==> config.mk <==
export PLATFORM = asap7
export DESIGN_NAME = rand_stream_src
export DESIGN_NICKNAME = d
export VERILOG_FILES = /design/src/rtl/rand_stream_src.sv
export SDC_FILE = /design/constraint.sdc
export NUM_CORES = 1
export LEC_CHECK = 0
export BUFFER_PORTS_ARGS = -buffer_cell BUFx2_ASAP7_75t_R
export CORE_MARGIN = 1.2
export CORE_UTILIZATION = 40
export CORNER = BC
export DETAILED_ROUTE_END_ITERATION = 10
export GPL_ROUTABILITY_DRIVEN = 0
export GPL_TIMING_DRIVEN = 1
export SETUP_SLACK_MARGIN = 15.0
export SYNTH_ARGS = -nofsm -noshare
export SYNTH_HDL_FRONTEND = slang
export SYNTH_SLANG_ARGS = --single-unit
export TNS_END_PERCENT = 100
==> constraint.sdc <==
# times in ps, capacitances in fF
create_clock -name clk -period 180 [get_ports clk]
set_clock_uncertainty 15 [all_clocks]
set_input_delay 27 -clock clk [delete_from_list [all_inputs] [get_ports clk]]
set_output_delay 27 -clock clk [all_outputs]
set_load 3 [all_outputs]
==> src/rtl/rand_stream_src.sv <==
// ============================================================================
// rand_stream_src : packetised incrementing-data stream source with
//                   LFSR-driven idle gaps and ready backpressure.
// Revision        : 1.0
// ============================================================================
`default_nettype none

module rand_stream_src #(
  parameter int          LEN     = 8,
  parameter int          PKT_LEN = 4,
  parameter int          GAP_W   = 3,
  parameter logic [15:0] SEED    = 16'hACE1
) (
  input  logic           clk,
  input  logic           rst,
  input  logic           enable,
  input  logic           rand_en,
  input  logic           ready_in,
  output logic           valid_out,
  output logic [LEN-1:0] data_out,
  output logic           last_out,
  output logic [15:0]    pkt_count,
  output logic           busy
);

  localparam int                  c_BEAT_W    = (PKT_LEN > 1) ? $clog2(PKT_LEN) : 1;
  localparam logic [c_BEAT_W-1:0] c_LAST_BEAT = c_BEAT_W'(PKT_LEN - 1);
  // An all-zero seed would lock the LFSR, so it is replaced by 1.
  localparam logic [15:0]         c_LFSR_INIT = (SEED == 16'h0000) ? 16'h0001 : SEED;

  typedef enum logic [1:0] {
    S_IDLE = 2'd0,
    S_SEND = 2'd1,
    S_GAP  = 2'd2
  } state_t;

  state_t              r_state;
  state_t              w_state_nxt;
  logic [LEN-1:0]      r_seq;
  logic [c_BEAT_W-1:0] r_beat;
  logic [15:0]         r_lfsr;
  logic [GAP_W-1:0]    r_gap_cnt;
  logic [15:0]         r_pkt_count;

  logic                w_xfer;
  logic                w_is_last;
  logic                w_lfsr_fb;
  logic [GAP_W-1:0]    w_gap;

  assign w_xfer    = (r_state == S_SEND) && ready_in;
  assign w_is_last = (r_beat == c_LAST_BEAT);
  // Gap length comes from the LFSR value before this transfer's step.
  assign w_gap     = rand_en ? r_lfsr[GAP_W-1:0] : '0;
  // Fibonacci taps for x^16+x^14+x^13+x^11+1 in right-shift form.
  assign w_lfsr_fb = r_lfsr[0] ^ r_lfsr[2] ^ r_lfsr[3] ^ r_lfsr[5];

  always_ff @(posedge clk) begin
    if (rst) begin
      r_state <= S_IDLE;
    end else begin
      r_state <= w_state_nxt;
    end
  end

  always_comb begin
    w_state_nxt = r_state;
    valid_out   = 1'b0;
    busy        = 1'b1;
    case (r_state)
      S_IDLE: begin
        busy = 1'b0;
        if (enable) begin
          w_state_nxt = S_SEND;
        end
      end
      S_SEND: begin
        valid_out = 1'b1;
        if (w_xfer) begin
          if (w_is_last && !enable) begin
            w_state_nxt = S_IDLE;
          end else if (w_gap != '0) begin
            w_state_nxt = S_GAP;
          end else begin
            w_state_nxt = S_SEND;
          end
        end
      end
      S_GAP: begin
        if (r_gap_cnt <= GAP_W'(1)) begin
          w_state_nxt = S_SEND;
        end
      end
      default: begin
        w_state_nxt = S_IDLE;
        busy        = 1'b0;
      end
    endcase
  end

  always_ff @(posedge clk) begin
    if (rst) begin
      r_seq       <= '0;
      r_beat      <= '0;
      r_lfsr      <= c_LFSR_INIT;
      r_gap_cnt   <= '0;
      r_pkt_count <= '0;
    end else if (w_xfer) begin
      r_seq     <= r_seq + LEN'(1);
      r_lfsr    <= {w_lfsr_fb, r_lfsr[15:1]};
      r_gap_cnt <= w_gap;
      if (w_is_last) begin
        r_beat      <= '0;
        r_pkt_count <= r_pkt_count + 16'd1;
      end else begin
        r_beat <= r_beat + c_BEAT_W'(1);
      end
    end else if (r_state == S_GAP) begin
      r_gap_cnt <= r_gap_cnt - GAP_W'(1);
    end
  end

  assign data_out  = r_seq;
  assign last_out  = valid_out && w_is_last;
  assign pkt_count = r_pkt_count;

endmodule

`default_nettype wire

Word-level counts from Yosys, hierarchy flattened:

Cells that the tools add are included.

* register bits: 47
* bits in latches: 0
* RAM bits: 0
* bits in read-only memories: 0
* input bits: 5
* word-level logic and storage cells: 42
* memories: 0

* add/sub/neg operators: 4
* multiply operators: 0
* div/mod/pow operators: 0
* order comparisons: 1
* eq/ne operators: 6
* shifts and indexed selects: 0
* mux-type cells: 12
* bitwise operators: 3
* reduce and logical (&&, ||, !) cells: 10

Operators by type and width (count)
* adder 16 x 1 -> 16 bit (second input constant): 1
* two-way mux 2 bit: 6
* two-way mux 3 bit: 3
* adder 8 x 1 -> 8 bit (second input constant): 1
* inequality test 2 bit (second input constant): 3
* one-hot mux 2 bit (3 select lines): 1
* equality test 2 bit (second input constant): 2
* less-or-equal comparator 3 x 1 -> 1 bit (second input constant): 1
* logical AND 1 bit: 3
* AND reduction 3 bit: 1
* nonzero test 3 bit: 1
* subtractor 3 x 1 -> 3 bit (second input constant): 1
* XOR 1 bit: 3
* adder 2 x 1 -> 2 bit (second input constant): 1
* equality test 2 x 1 -> 1 bit (second input constant): 1
* logical NOT 2 bit: 1
* two-way mux 1 bit: 2
* AND reduction 2 bit: 1
* nonzero test 2 bit: 1
* OR reduction 2 bit: 1
* logical NOT 1 bit: 1

Longest topological paths before layout:

Gate-level depths: netlist of run 1.

* word-level depth: 6
* gate-level depth with buffers: 7
* gate-level depth less buffers: 5

Worst setup path before layout of run 1:

Ideal clock, no wire load.

* path type: register to register
* start point: reg r_pkt_count[3] (netlist: pkt_count[3])
* end point: reg r_pkt_count[12] (netlist: pkt_count[12])
* library setup time: 14.9 ps
* data arrival time: 178.0 ps
* required time: 150.1 ps
* slack: -27.9 ps
* stages on the path, launching flop included: 6
* buffers on the path: 0
* clock period less this slack: 207.9 ps
* path through: DFFHQNx1 OR4x1 OR4x1 OR5x1 XNOR2x1 AND2x4

* word-level cells in the longest chain between the ends: 1

RTL lines
* start: declaration: line 43 `logic [15:0] r_pkt_count;`
* start signal: assignment: line 113 `r_pkt_count <= r_pkt_count + 16'd1;`
* adder 16 x 1 -> 16 bit: line 113

No other way between the ends.
A chain may end at the register's enable or synchronous reset.

Worst setup path after layout of run 1:

* start point: reg r_state[1]
* end point: out last_out

* word-level cells in the longest chain between the ends: 3

RTL lines
* start: declaration: line 37 `state_t r_state;`
* start signal: assignment: line 61 `r_state <= w_state_nxt;`
* equality test 2 x 1 -> 1 bit: line 69 `case (r_state)`
* two-way mux 1 bit: line 69
* logical AND 1 bit: line 123 `assign last_out = valid_out && w_is_last;`
* end: declaration: line 21 `output logic last_out,`

No other way between the ends.

==> results of run 1 <==
-- routing by layer --
layer	wire, um	global-route usage	share of wire	vias to the layer above
M5	20	0.01977	0.031	0
M2	274	0.1365	0.42	1363
M3	318	0.1204	0.49	91
M4	37	0.01855	0.057	23
M7	0	0	0	-
M1	-	-	-	1032
M6	0	0	0	0
-- final timing paths --
check	from	endpoint	slack [ps]	depth (start not counted)
hold reg to reg	r_lfsr[8]	r_lfsr[7]	31	2
setup reg to reg	r_state[1]	pkt_count[15]	-19	7
hold / removal	enable	r_state[0]	6	3
setup / recovery	r_state[1]	last_out	-23	5
-- metrics by stage --
stage,worst slack (ps),total power [W]
2_1_floorplan,-23.93,0.0005416
3_3_place_gp,-16.23,0.0005611
3_5_place_dp,-16.81,0.0005612
4_1_cts,-26.33,0.0009498
5_1_grt,-28.24,0.0009766
6_report,-22.54,0.0009571
-- worst max-delay path, delay by kind of cell, from the launching register on --
kind,cells,cell delay [ps]
DFF,1,51
buffers and inverters,4,39
and+or+nand+nor,1,28
-- final cells by class --
| class | count | area share |
|---|---|---|
| Sequential cell | 47 | 0.2854 |
| Inverter | 39 | 0.04372 |
| Clock buffer | 8 | 0.03066 |
| Multi-Input combinational cell | 156 | 0.3585 |
| Timing Repair Buffer | 108 | 0.2417 |
| Tap cell | 66 | 0.04007 |
-- layout by cell type (no fill, tap or decap), types with 3 or more instances in the layout --
| cell type | count |
|---|---|
| BUFx2 | 17 |
| INVx1 | 21 |
| NAND2x2 | 7 |
| BUFx12f | 3 |
| OA21x2 | 7 |
| XNOR2x1 | 7 |
| BUFx6f | 31 |
| XNOR2x2 | 11 |
| AND3x4 | 3 |
| INVx2 | 12 |
| OR4x1 | 14 |
| AND2x2 | 13 |
| BUFx3 | 62 |
| OR3x1 | 13 |
| NAND2x1 | 23 |
| OAI21x1 | 3 |
| OA211x2 | 10 |
| AND3x1 | 11 |
| DFFHQNx1 | 47 |
| NOR2x1 | 3 |
| INVx3 | 3 |
| AND2x4 | 3 |
| OR5x1 | 6 |
| AO21x1 | 11 |
| INVx4 | 3 |
-- where the power goes --
group          switching, W  internal [W]
logic             0.0000675     0.0000968
registers         0.0000136      0.000415
clock network      0.000141      0.000224
total              0.000222      0.000735
-- timing repair --
item	in CTS	in global routing
cloned	2	0
setup endpoints to repair	63	69
resized for setup	65	21
pin swaps	26	16
endpoints found under the hold margin	4	0
hold buffers	2	0
setup buffers	36	11
-- logic make-up (layout without fill, tap and decap cells) --
family,after synthesis,count (layout)
flops,47,47
buf+inv,52,155
compound gates,33,33
simple gates,102,103
xor+xnor,20,20
-- sequential cells by signal, indices dropped and copies added, names as in the netlist --
name / cells
r_gap_cnt: 3
r_beat: 2
r_state: 2
pkt_count: 16
data_out: 8
r_lfsr: 16
==> impl_metrics.py, run 1 <==
metrics = {
    "yosys": {
        "yosysMostFrequentCell": "DFFHQNx1",
        "synthFlopType": "DFFHQNx1",
        "syn_inst": 254,
        "async_reset_ff_frac": 0,
        "postSynthAreaPerCell_um2": 0.1297,
        "synth_common_cells": "DFFHQNx1 (47), INVx1 (38), NAND2x1 (30)",
        "yosysSeqAreaShare": 0.4161,
        "ys_types": 28,
        "yosys.area_share.adder": 0,
        "yosysTopAreaCell": "DFFHQNx1",
        "yosys.area_share.simple": 0.2900,
        "syn-num-nets": 259,
        "synthXorXnorAreaFrac": 0.1005,
        "synth-compound-area-share": 0.1045,
        "synth_seq_cells": 47,
        "synth_area_leaders": "DFFHQNx1 (42%), NAND2x1 (8.0%), XNOR2x2 (5.4%)",
        "synth_comb_area_leader": "simple AND/OR/NAND/NOR gates",
        "syn_area_um2": 32.94,
        "synth_top_cell_area_share": 0.4161,
        "yosysWarnings": 1,
    },
    "timing": {
        "worst_slew_pin_slew_ps": 64.72,
        "fin_ws_ps": -22.54,
        "rsz0062_at_grt": "yes",
        "fin_tns_setup_ps": -504.4,
        "holdWs_ps": 5.861,
        "fin_crit_sh": 1.125,
        "min_period_ps": 202.5,
        "setup_violations": 46,
        "finalHoldViolCount": 0,
        "slew_headroom": 0.7978,
        "fmax_mhz": 4937,
        "drv_slew": 0,
    },
    "outcome": {
        "status": "finished with violations",
        "violations": "setup timing",
    },
    "floorplanning": {
        "die_y_um": 11.47,
        "pin_count": 32,
        "die_w_um": 11.47,
        "rows": 33,
        "start_util": 0.4099,
        "fp.dieArea_um2": 131.7,
        "fp.coreArea_um2": 80.35,
    },
    "routing": {
        "drt-total-wl_um": 651,
        "dr_total_vias": 2509,
        "drt-pass1-iter-count": 3,
        "drt_drc_violations_left": 0,
        "viasPerCell": 5.917,
        "drt_iter0_drc": 54,
        "wl_per_cell_um": 1.535,
        "ant_nets": 0,
    },
    "setup_path": {
        "crit_path_cell_trace": "INVx4 -> OR4x1 -> BUFx6f -> INVx3 -> BUFx6f",
        "start_kind": "flip-flop",
        "cp_slowest_cell": "DFFHQNx1",
        "arrival_ps": 161,
        "cp_data_required_time_ps": 138,
        "path_class": "reg -> out",
        "critPathMaxStageDelay_ps": 51,
        "critPathMostFrequentCell": "BUFx6f",
        "crit_path_end_kind": "output port",
        "critPathMaxFanout": 2,
    },
    "global_route": {
        "grt-ovfl-total": 0,
        "grt_usage": 0.06072,
        "grt_pass1_vias": 2395,
        "grt_max_degree": 35,
        "grt_pass1_wl_um": 1073,
    },
    "finish": {
        "multi_input_comb_area_um2": 17.22,
        "areaGrowthSynthToFinish_pct": 45.82,
        "fill_cells": 442,
        "final_util": 0.5977,
        "antenna_cells": 0,
        "drive_above_1_share": 0.5419,
        "seqCellArea_um2": 13.71,
        "nets": 362,
        "fin_cells": 424,
        "fin_area_um2": 48.03,
    },
    "cts": {
        "numCtsBuffers": 5,
        "clk-insertion-delay-late_ps": 43,
        "cts_tree": "built",
        "clockBufferDepth": 2,
        "htree_levels": 2,
        "clkSinkCount": 47,
        "cts_root_buffer": "BUFx2",
        "path_clk_slew_ps": 33,
    },
    "placed_design": {
        "dp.cells": 365,
        "dp_hpwl_um": 409,
        "dpl_cell_area_um2": 38.97,
        "portBuffers": 31,
    },
    "pwr": {
        "p_per_area_nw_per_um2": 19930,
        "ir_worst_vdd_v": 0.007396,
        "power_leakage_nw": 40.03,
    },
    "flow_run": {
        "maxCapViolCount": 0,
    },
    "hold_path": {
        "hold_path_class": "in -> reg",
    },
}
Power figures use the tool's default switching activity.
==> run 2: changes to the inputs <==
Clock period 180 ps to 190 ps, I/O delays scaled along.
==> run 2 against run 1 <==
Effect of this change:
- the run still ends with setup timing unresolved
- die area unchanged
- clock-buffer cell count decreased by 1
- combinational power is 12% lower
- wire length shrank 7.4%
- critical path type unchanged
- sequential power shrank 5.4%
- clock power shrank 42%
- register-to-register slack gained 9.5 ps
- largest power group unchanged
==> impl_metrics.py, run 2 (synthesis results as in run 1) <==
metrics = {
    "floorplanning": {
        "fp.dieArea_um2": 131.7,
        "start_util": 0.4099,
        "die_w_um": 11.47,
        "pin_count": 32,
        "die_y_um": 11.47,
        "rows": 33,
        "fp.coreArea_um2": 80.35,
    },
    "finish": {
        "fin_area_um2": 43.36,
        "areaGrowthSynthToFinish_pct": 31.65,
        "final_cell_mix": "DFFHQNx1 (47), BUFx3 (43), INVx1 (33)",
        "final_common_cell": "DFFHQNx1",
        "drive_above_1_share": 0.4641,
        "antenna_cells": 0,
        "fin_cells": 400,
        "final_util": 0.5396,
        "nets": 338,
    },
    "global_route": {
        "grt_pass1_wl_um": 986,
        "grt_usage": 0.05570,
        "grt_max_degree": 35,
        "grt_pass1_vias": 2230,
        "grt-ovfl-total": 0,
    },
    "timing": {
        "fin_crit_sh": 1.066,
        "holdWs_ps": 8.355,
        "min_period_ps": 202.6,
        "setup_violations": 22,
        "finalHoldViolCount": 0,
        "drv_slew": 0,
        "worst_slew_pin_slew_ps": 40.46,
        "slew_headroom": 0.8736,
        "fmax_mhz": 4936,
        "rsz0062_at_grt": "yes",
        "fin_ws_ps": -12.61,
    },
    "setup_path": {
        "r2r-start": "r_state[1]",
        "start_kind": "flip-flop",
        "crit_path_end_kind": "output port",
        "cp_data_required_time_ps": 147,
        "critPathMaxFanout": 9,
        "r2r_slack_ps": -9,
        "crit_start": "r_state[1]",
        "path_class": "reg -> out",
        "arrival_ps": 159,
    },
    "routing": {
        "drt_drc_violations_left": 0,
        "dr_total_vias": 2324,
        "drt-total-wl_um": 603,
        "viasPerCell": 5.810,
        "ant_nets": 0,
        "drt-pass1-iter-count": 4,
        "drt_iter0_drc": 29,
        "wl_per_cell_um": 1.508,
    },
    "cts": {
        "cts_tree": "built",
        "clockBufferDepth": 2,
        "numCtsBuffers": 5,
        "path_clk_slew_ps": 31,
        "clk-insertion-delay-late_ps": 41,
        "cts_root_buffer": "BUFx2",
        "htree_levels": 2,
        "clkSinkCount": 47,
    },
    "pwr": {
        "internal_power_w": 0.0005642,
        "p_sw_w": 0.0001958,
        "power_leakage_nw": 32.50,
        "switching_share": 0.2576,
        "p_comb_frac": 0.190,
        "ir_worst_vdd_v": 0.003698,
        "p_per_area_nw_per_um2": 17530,
        "seqPwrFrac": 0.533,
        "clockPowerShare": 0.277,
    },
    "outcome": {
        "violations": "setup timing",
        "status": "finished with violations",
    },
    "placed_design": {
        "portBuffers": 31,
        "dp_hpwl_um": 404.2,
        "dpl_cell_area_um2": 38.49,
        "dp.cells": 361,
    },
    "hold_path": {
        "hold_start": "rand_en",
        "hold_path_class": "in -> reg",
    },
    "flow_run": {
        "maxCapViolCount": 0,
    },
}
## run 2: cell count changes in the layout (fill, tap and decap cells not counted), sizes merged
cell,before,now
BUF,116,91
INV,39,40
## run 2: final cells by class
class	count	area [um^2]
clock buffer	7	0.7144
clock inverter	1	0.07290
fill	446	36.99
inverter	39	1.837
multi-input combinational	156	16.99
sequential	47	13.71
tap	66	1.925
timing repair buffer	84	8.121
## run 2: power by group through the flow
stage / clock network, W / logic, W / registers, W
2_1_floorplan: 0 / 0.0000935 / 0.000419
3_3_place_gp: 0 / 0.000106 / 0.000420
3_5_place_dp: 0 / 0.000107 / 0.000420
4_1_cts: 0.000216 / 0.000131 / 0.000405
5_1_grt: 0.000224 / 0.000149 / 0.000407
6_report: 0.000211 / 0.000144 / 0.000405
## run 2: worst paths after layout
check | cells after the start | to
max reg2reg | 7 | pkt_count[9]
min reg2reg | 2 | data_out[6]
max | 3 | busy
min | 4 | r_state[1]
## run 2: repair_timing
item	CTS	global route
hold buffers	2	0
pin swaps	15	9
setup buffers	14	13
setup endpoints to repair	31	57
resized for setup	20	15
hold endpoints to repair	2	0
gates cloned	2	0
## run 2: per-stage QoR
stage	setup WS, ps	power, W	TNS (ps)
after floorplan	-13.93	0.0005122	-70.48
after global placement	-3.838	0.0005264	-17.35
after detailed placement	-5.937	0.0005268	-24.62
after CTS	-16.56	0.0007522	-128.8
after global routing	-19.12	0.0007803	-224.2
final	-12.61	0.0007600	-101.4
## run 2: critical path: stages (launching register included)
cell,delay (ps)
DFFHQNx1,51
BUFx3,25
XOR2x2,29
BUFx6f,13
## run 2: metal layers
metal / global-route usage / wire (um) / vias up
M3: 0.1055 / 280 / 112
M2: 0.1261 / 252 / 1203
M5: 0.02224 / 24 / 2
M7: 0 / 0 / -
M6: 0 / 0 / 0
M1: - / - / 982
M4: 0.01825 / 45 / 25
==> run 3: changes to the inputs <==
Settings changed: ABC_AREA from default to 1.
==> run 3 against run 2 <==
Effect of this change:
- the run still ends with setup timing unresolved
- non-clock buffer count grew 9
- power grew 63%
- clock power hardly changed
- worst setup slack improved by 5.4 ps
- wire length increased by 15%
- flip-flop and latch count stayed put
- sequential share of layout area is 4.1 points lower
- register-to-register slack better by 7 ps
- cell area increased by 16%
- fmax up 2.7%
- core utilization increased by 1.1 points
- largest cell class unchanged
==> impl_metrics.py, run 3 <==
metrics = {
    "routing": {
        "drt_iter0_drc": 45,
        "ant_nets": 0,
        "drt_drc_violations_left": 0,
        "dr_total_vias": 2695,
        "drt-total-wl_um": 693,
        "drt-pass1-iter-count": 2,
        "viasPerCell": 5.746,
        "wl_per_cell_um": 1.478,
    },
    "cts": {
        "htree_levels": 2,
        "path_clk_slew_ps": 35,
        "cts_root_buffer": "BUFx2",
        "cts_tree": "built",
        "clkSinkCount": 47,
        "clockBufferDepth": 2,
        "clk-insertion-delay-late_ps": 43,
        "numCtsBuffers": 5,
    },
    "timing": {
        "slew_headroom": 0.8395,
        "fmax_mhz": 5070,
        "holdWs_ps": 2.920,
        "worst_slew_pin_slew_ps": 51.36,
        "fin_crit_sh": 1.038,
        "finalHoldViolCount": 0,
        "min_period_ps": 197.2,
        "setup_violations": 5,
        "fin_ws_ps": -7.225,
        "drv_slew": 0,
        "rsz0062_at_grt": "yes",
    },
    "yosys": {
        "yosys.area_share.adder": 0,
        "synth-compound-area-share": 0.2329,
        "ys_types": 30,
        "yosysSeqAreaShare": 0.3613,
        "synthXorXnorAreaFrac": 0.01268,
        "synthFlopType": "DFFHQNx1",
        "syn_area_um2": 37.94,
        "yosys.area_share.simple": 0.2952,
        "yosysTopAreaCell": "DFFHQNx1",
        "postSynthAreaPerCell_um2": 0.1244,
        "async_reset_ff_frac": 0,
        "yosysWarnings": 1,
        "syn_inst": 305,
        "synth_common_cells": "DFFHQNx1 (47), INVx1 (43), NOR2x1 (37)",
        "syn-num-nets": 310,
        "synth_seq_cells": 47,
        "synth_area_leaders": "DFFHQNx1 (36%), NOR2x1 (8.5%), NAND2x1 (8.3%)",
        "synth_top_cell_area_share": 0.3613,
        "synth_comb_area_leader": "simple AND/OR/NAND/NOR gates",
        "yosysMostFrequentCell": "DFFHQNx1",
    },
    "finish": {
        "fill_cells": 479,
        "final_common_cell": "BUFx3",
        "fin_cells": 469,
        "antenna_cells": 0,
        "drive_above_1_share": 0.4662,
        "final_cell_mix": "BUFx3 (51), DFFHQNx1 (40), INVx1 (35)",
        "areaGrowthSynthToFinish_pct": 32.51,
        "nets": 403,
    },
    "outcome": {
        "status": "finished with violations",
        "violations": "setup timing",
    },
    "global_route": {
        "grt-ovfl-total": 0,
        "grt_max_degree": 21,
        "grt_pass1_wl_um": 1120,
        "use_m3": 0.1068,
        "use_m2": 0.1339,
        "grt_pass1_vias": 2543,
        "grt_util_m4": 0.02033,
        "busiest_layer": "M2",
        "grt_usage": 0.05685,
    },
    "setup_path": {
        "regToRegEndpoint": "pkt_count[3]",
        "start_kind": "flip-flop",
        "path_class": "reg -> out",
        "r2r-start": "r_state[0]",
        "arrival_ps": 154,
        "rr_worst_depth": 7,
        "r2r_slack_ps": -2,
        "crit_path_end_kind": "output port",
        "critPathMaxFanout": 3,
        "cp_data_required_time_ps": 147,
    },
    "hold_path": {
        "hold_start": "rst",
        "hold-path-endpoint": "data_out[7]",
        "hold_path_class": "in -> reg",
        "hold_depth": 3,
    },
    "pwr": {
        "p_per_area_nw_per_um2": 24670,
        "power_leakage_nw": 36.16,
        "ir_worst_vdd_v": 0.006792,
    },
    "floorplanning": {
        "rows": 35,
        "fp.coreArea_um2": 91.34,
        "fp.dieArea_um2": 147.3,
        "start_util": 0.4153,
        "die_w_um": 12.14,
        "pin_count": 32,
        "die_y_um": 12.14,
    },
    "placed_design": {
        "dp.cells": 408,
        "portBuffers": 31,
        "dp_hpwl_um": 474.2,
    },
    "flow_run": {
        "maxCapViolCount": 0,
    },
}
## run 3: cell types whose count changed in the layout (fill, tap and decap cells not counted), moves of 9 or more
| cell | delta |
|---|---|
| AOI21x1 | +19 |
| NOR2x1 | +30 |
| NOR2x2 | +11 |
| OA21x2 | +9 |
| OAI21x1 | +16 |
| OR3x1 | -13 |
| OR4x1 | -14 |
| XNOR2x2 | -11 |
## run 3: critical path: stages, from the launching register on
cell	delay [ps]
DFFHQNx2	48
BUFx6f	16
INVx5	7
NOR2x2	10
INVx2	8
NAND2x1	6
BUFx3	15
## run 3: logic make-up (layout without fill, tap and decap cells)
family / after synthesis / in the layout
xor gates and xnor gates: 3 / 3
DFF: 47 / 47
buffers and inverters: 61 / 155
and+or+nand+nor: 113 / 113
AOI/OAI and AO/OA: 81 / 81
## run 3: layout make-up
class                   instances  area (um^2)  area share
repair inverters                3       0.3791    0.007541
clock buffers                   6       0.5978     0.01189
well taps                      70        2.041     0.04060
clock inverters                 2       0.1750    0.003480
flip-flops and latches         47        13.81      0.2747
multi-input cells             197        21.46      0.4269
repair buffers                 93        9.156      0.1821
inverters                      51        2.654     0.05278
## run 3: worst max-delay path by stage
stage	from	endpoint	slack, ps	cells past startpoint
floorplan	r_state[0]	pkt_count[8]	7	6
global placement	r_state[0]	r_gap_cnt[1]	2	7
detailed placement	r_state[0]	pkt_count[5]	0.6	6
CTS	r_state[1]	busy	-8	6
global route	r_state[1]	busy	-15	6
finish	r_state[1]	busy	-7	6
## run 3: where the power goes
part | leakage (nW) | switching (W) | internal [W] | total (W)
Combinational | 27.8 | 0.000240 | 0.000271 | 0.000511
Clock | 0.576 | 0.000133 | 0.0000802 | 0.000213
Sequential | 7.75 | 0.0000463 | 0.000470 | 0.000516
## run 3: timing repair
action                                  in CTS  in global routing
pin swaps                                   15                 26
setup buffers                               25                 23
resized for setup                           37                 39
hold buffers                                 1                  0
gates cloned                                 1                  3
endpoints found under the setup margin      40                 53
endpoints found under the hold margin        1                  0
## run 3: layer usage
layer,wire (um),up-vias
M1,-,1146
M2,308,1430
M3,318,102
M4,47,17
M5,18,0
M6,0,0
M7,0,-
## run 3: through the flow
stage	setup TNS [ps]	cell area, um^2	utilization	total power (W)	worst slack [ps]
floorplan	0	38.08	-	0.0008585	7.132
global placement	0	42.12	0.4611	0.0008847	2.428
detailed placement	0	42.12	0.4611	0.0008855	0.5808
CTS	-19.96	46.57	0.5098	0.001175	-7.632
global route	-106.2	50.27	0.5504	0.001280	-15.00
finish	-16.26	50.27	0.5504	0.001240	-7.225
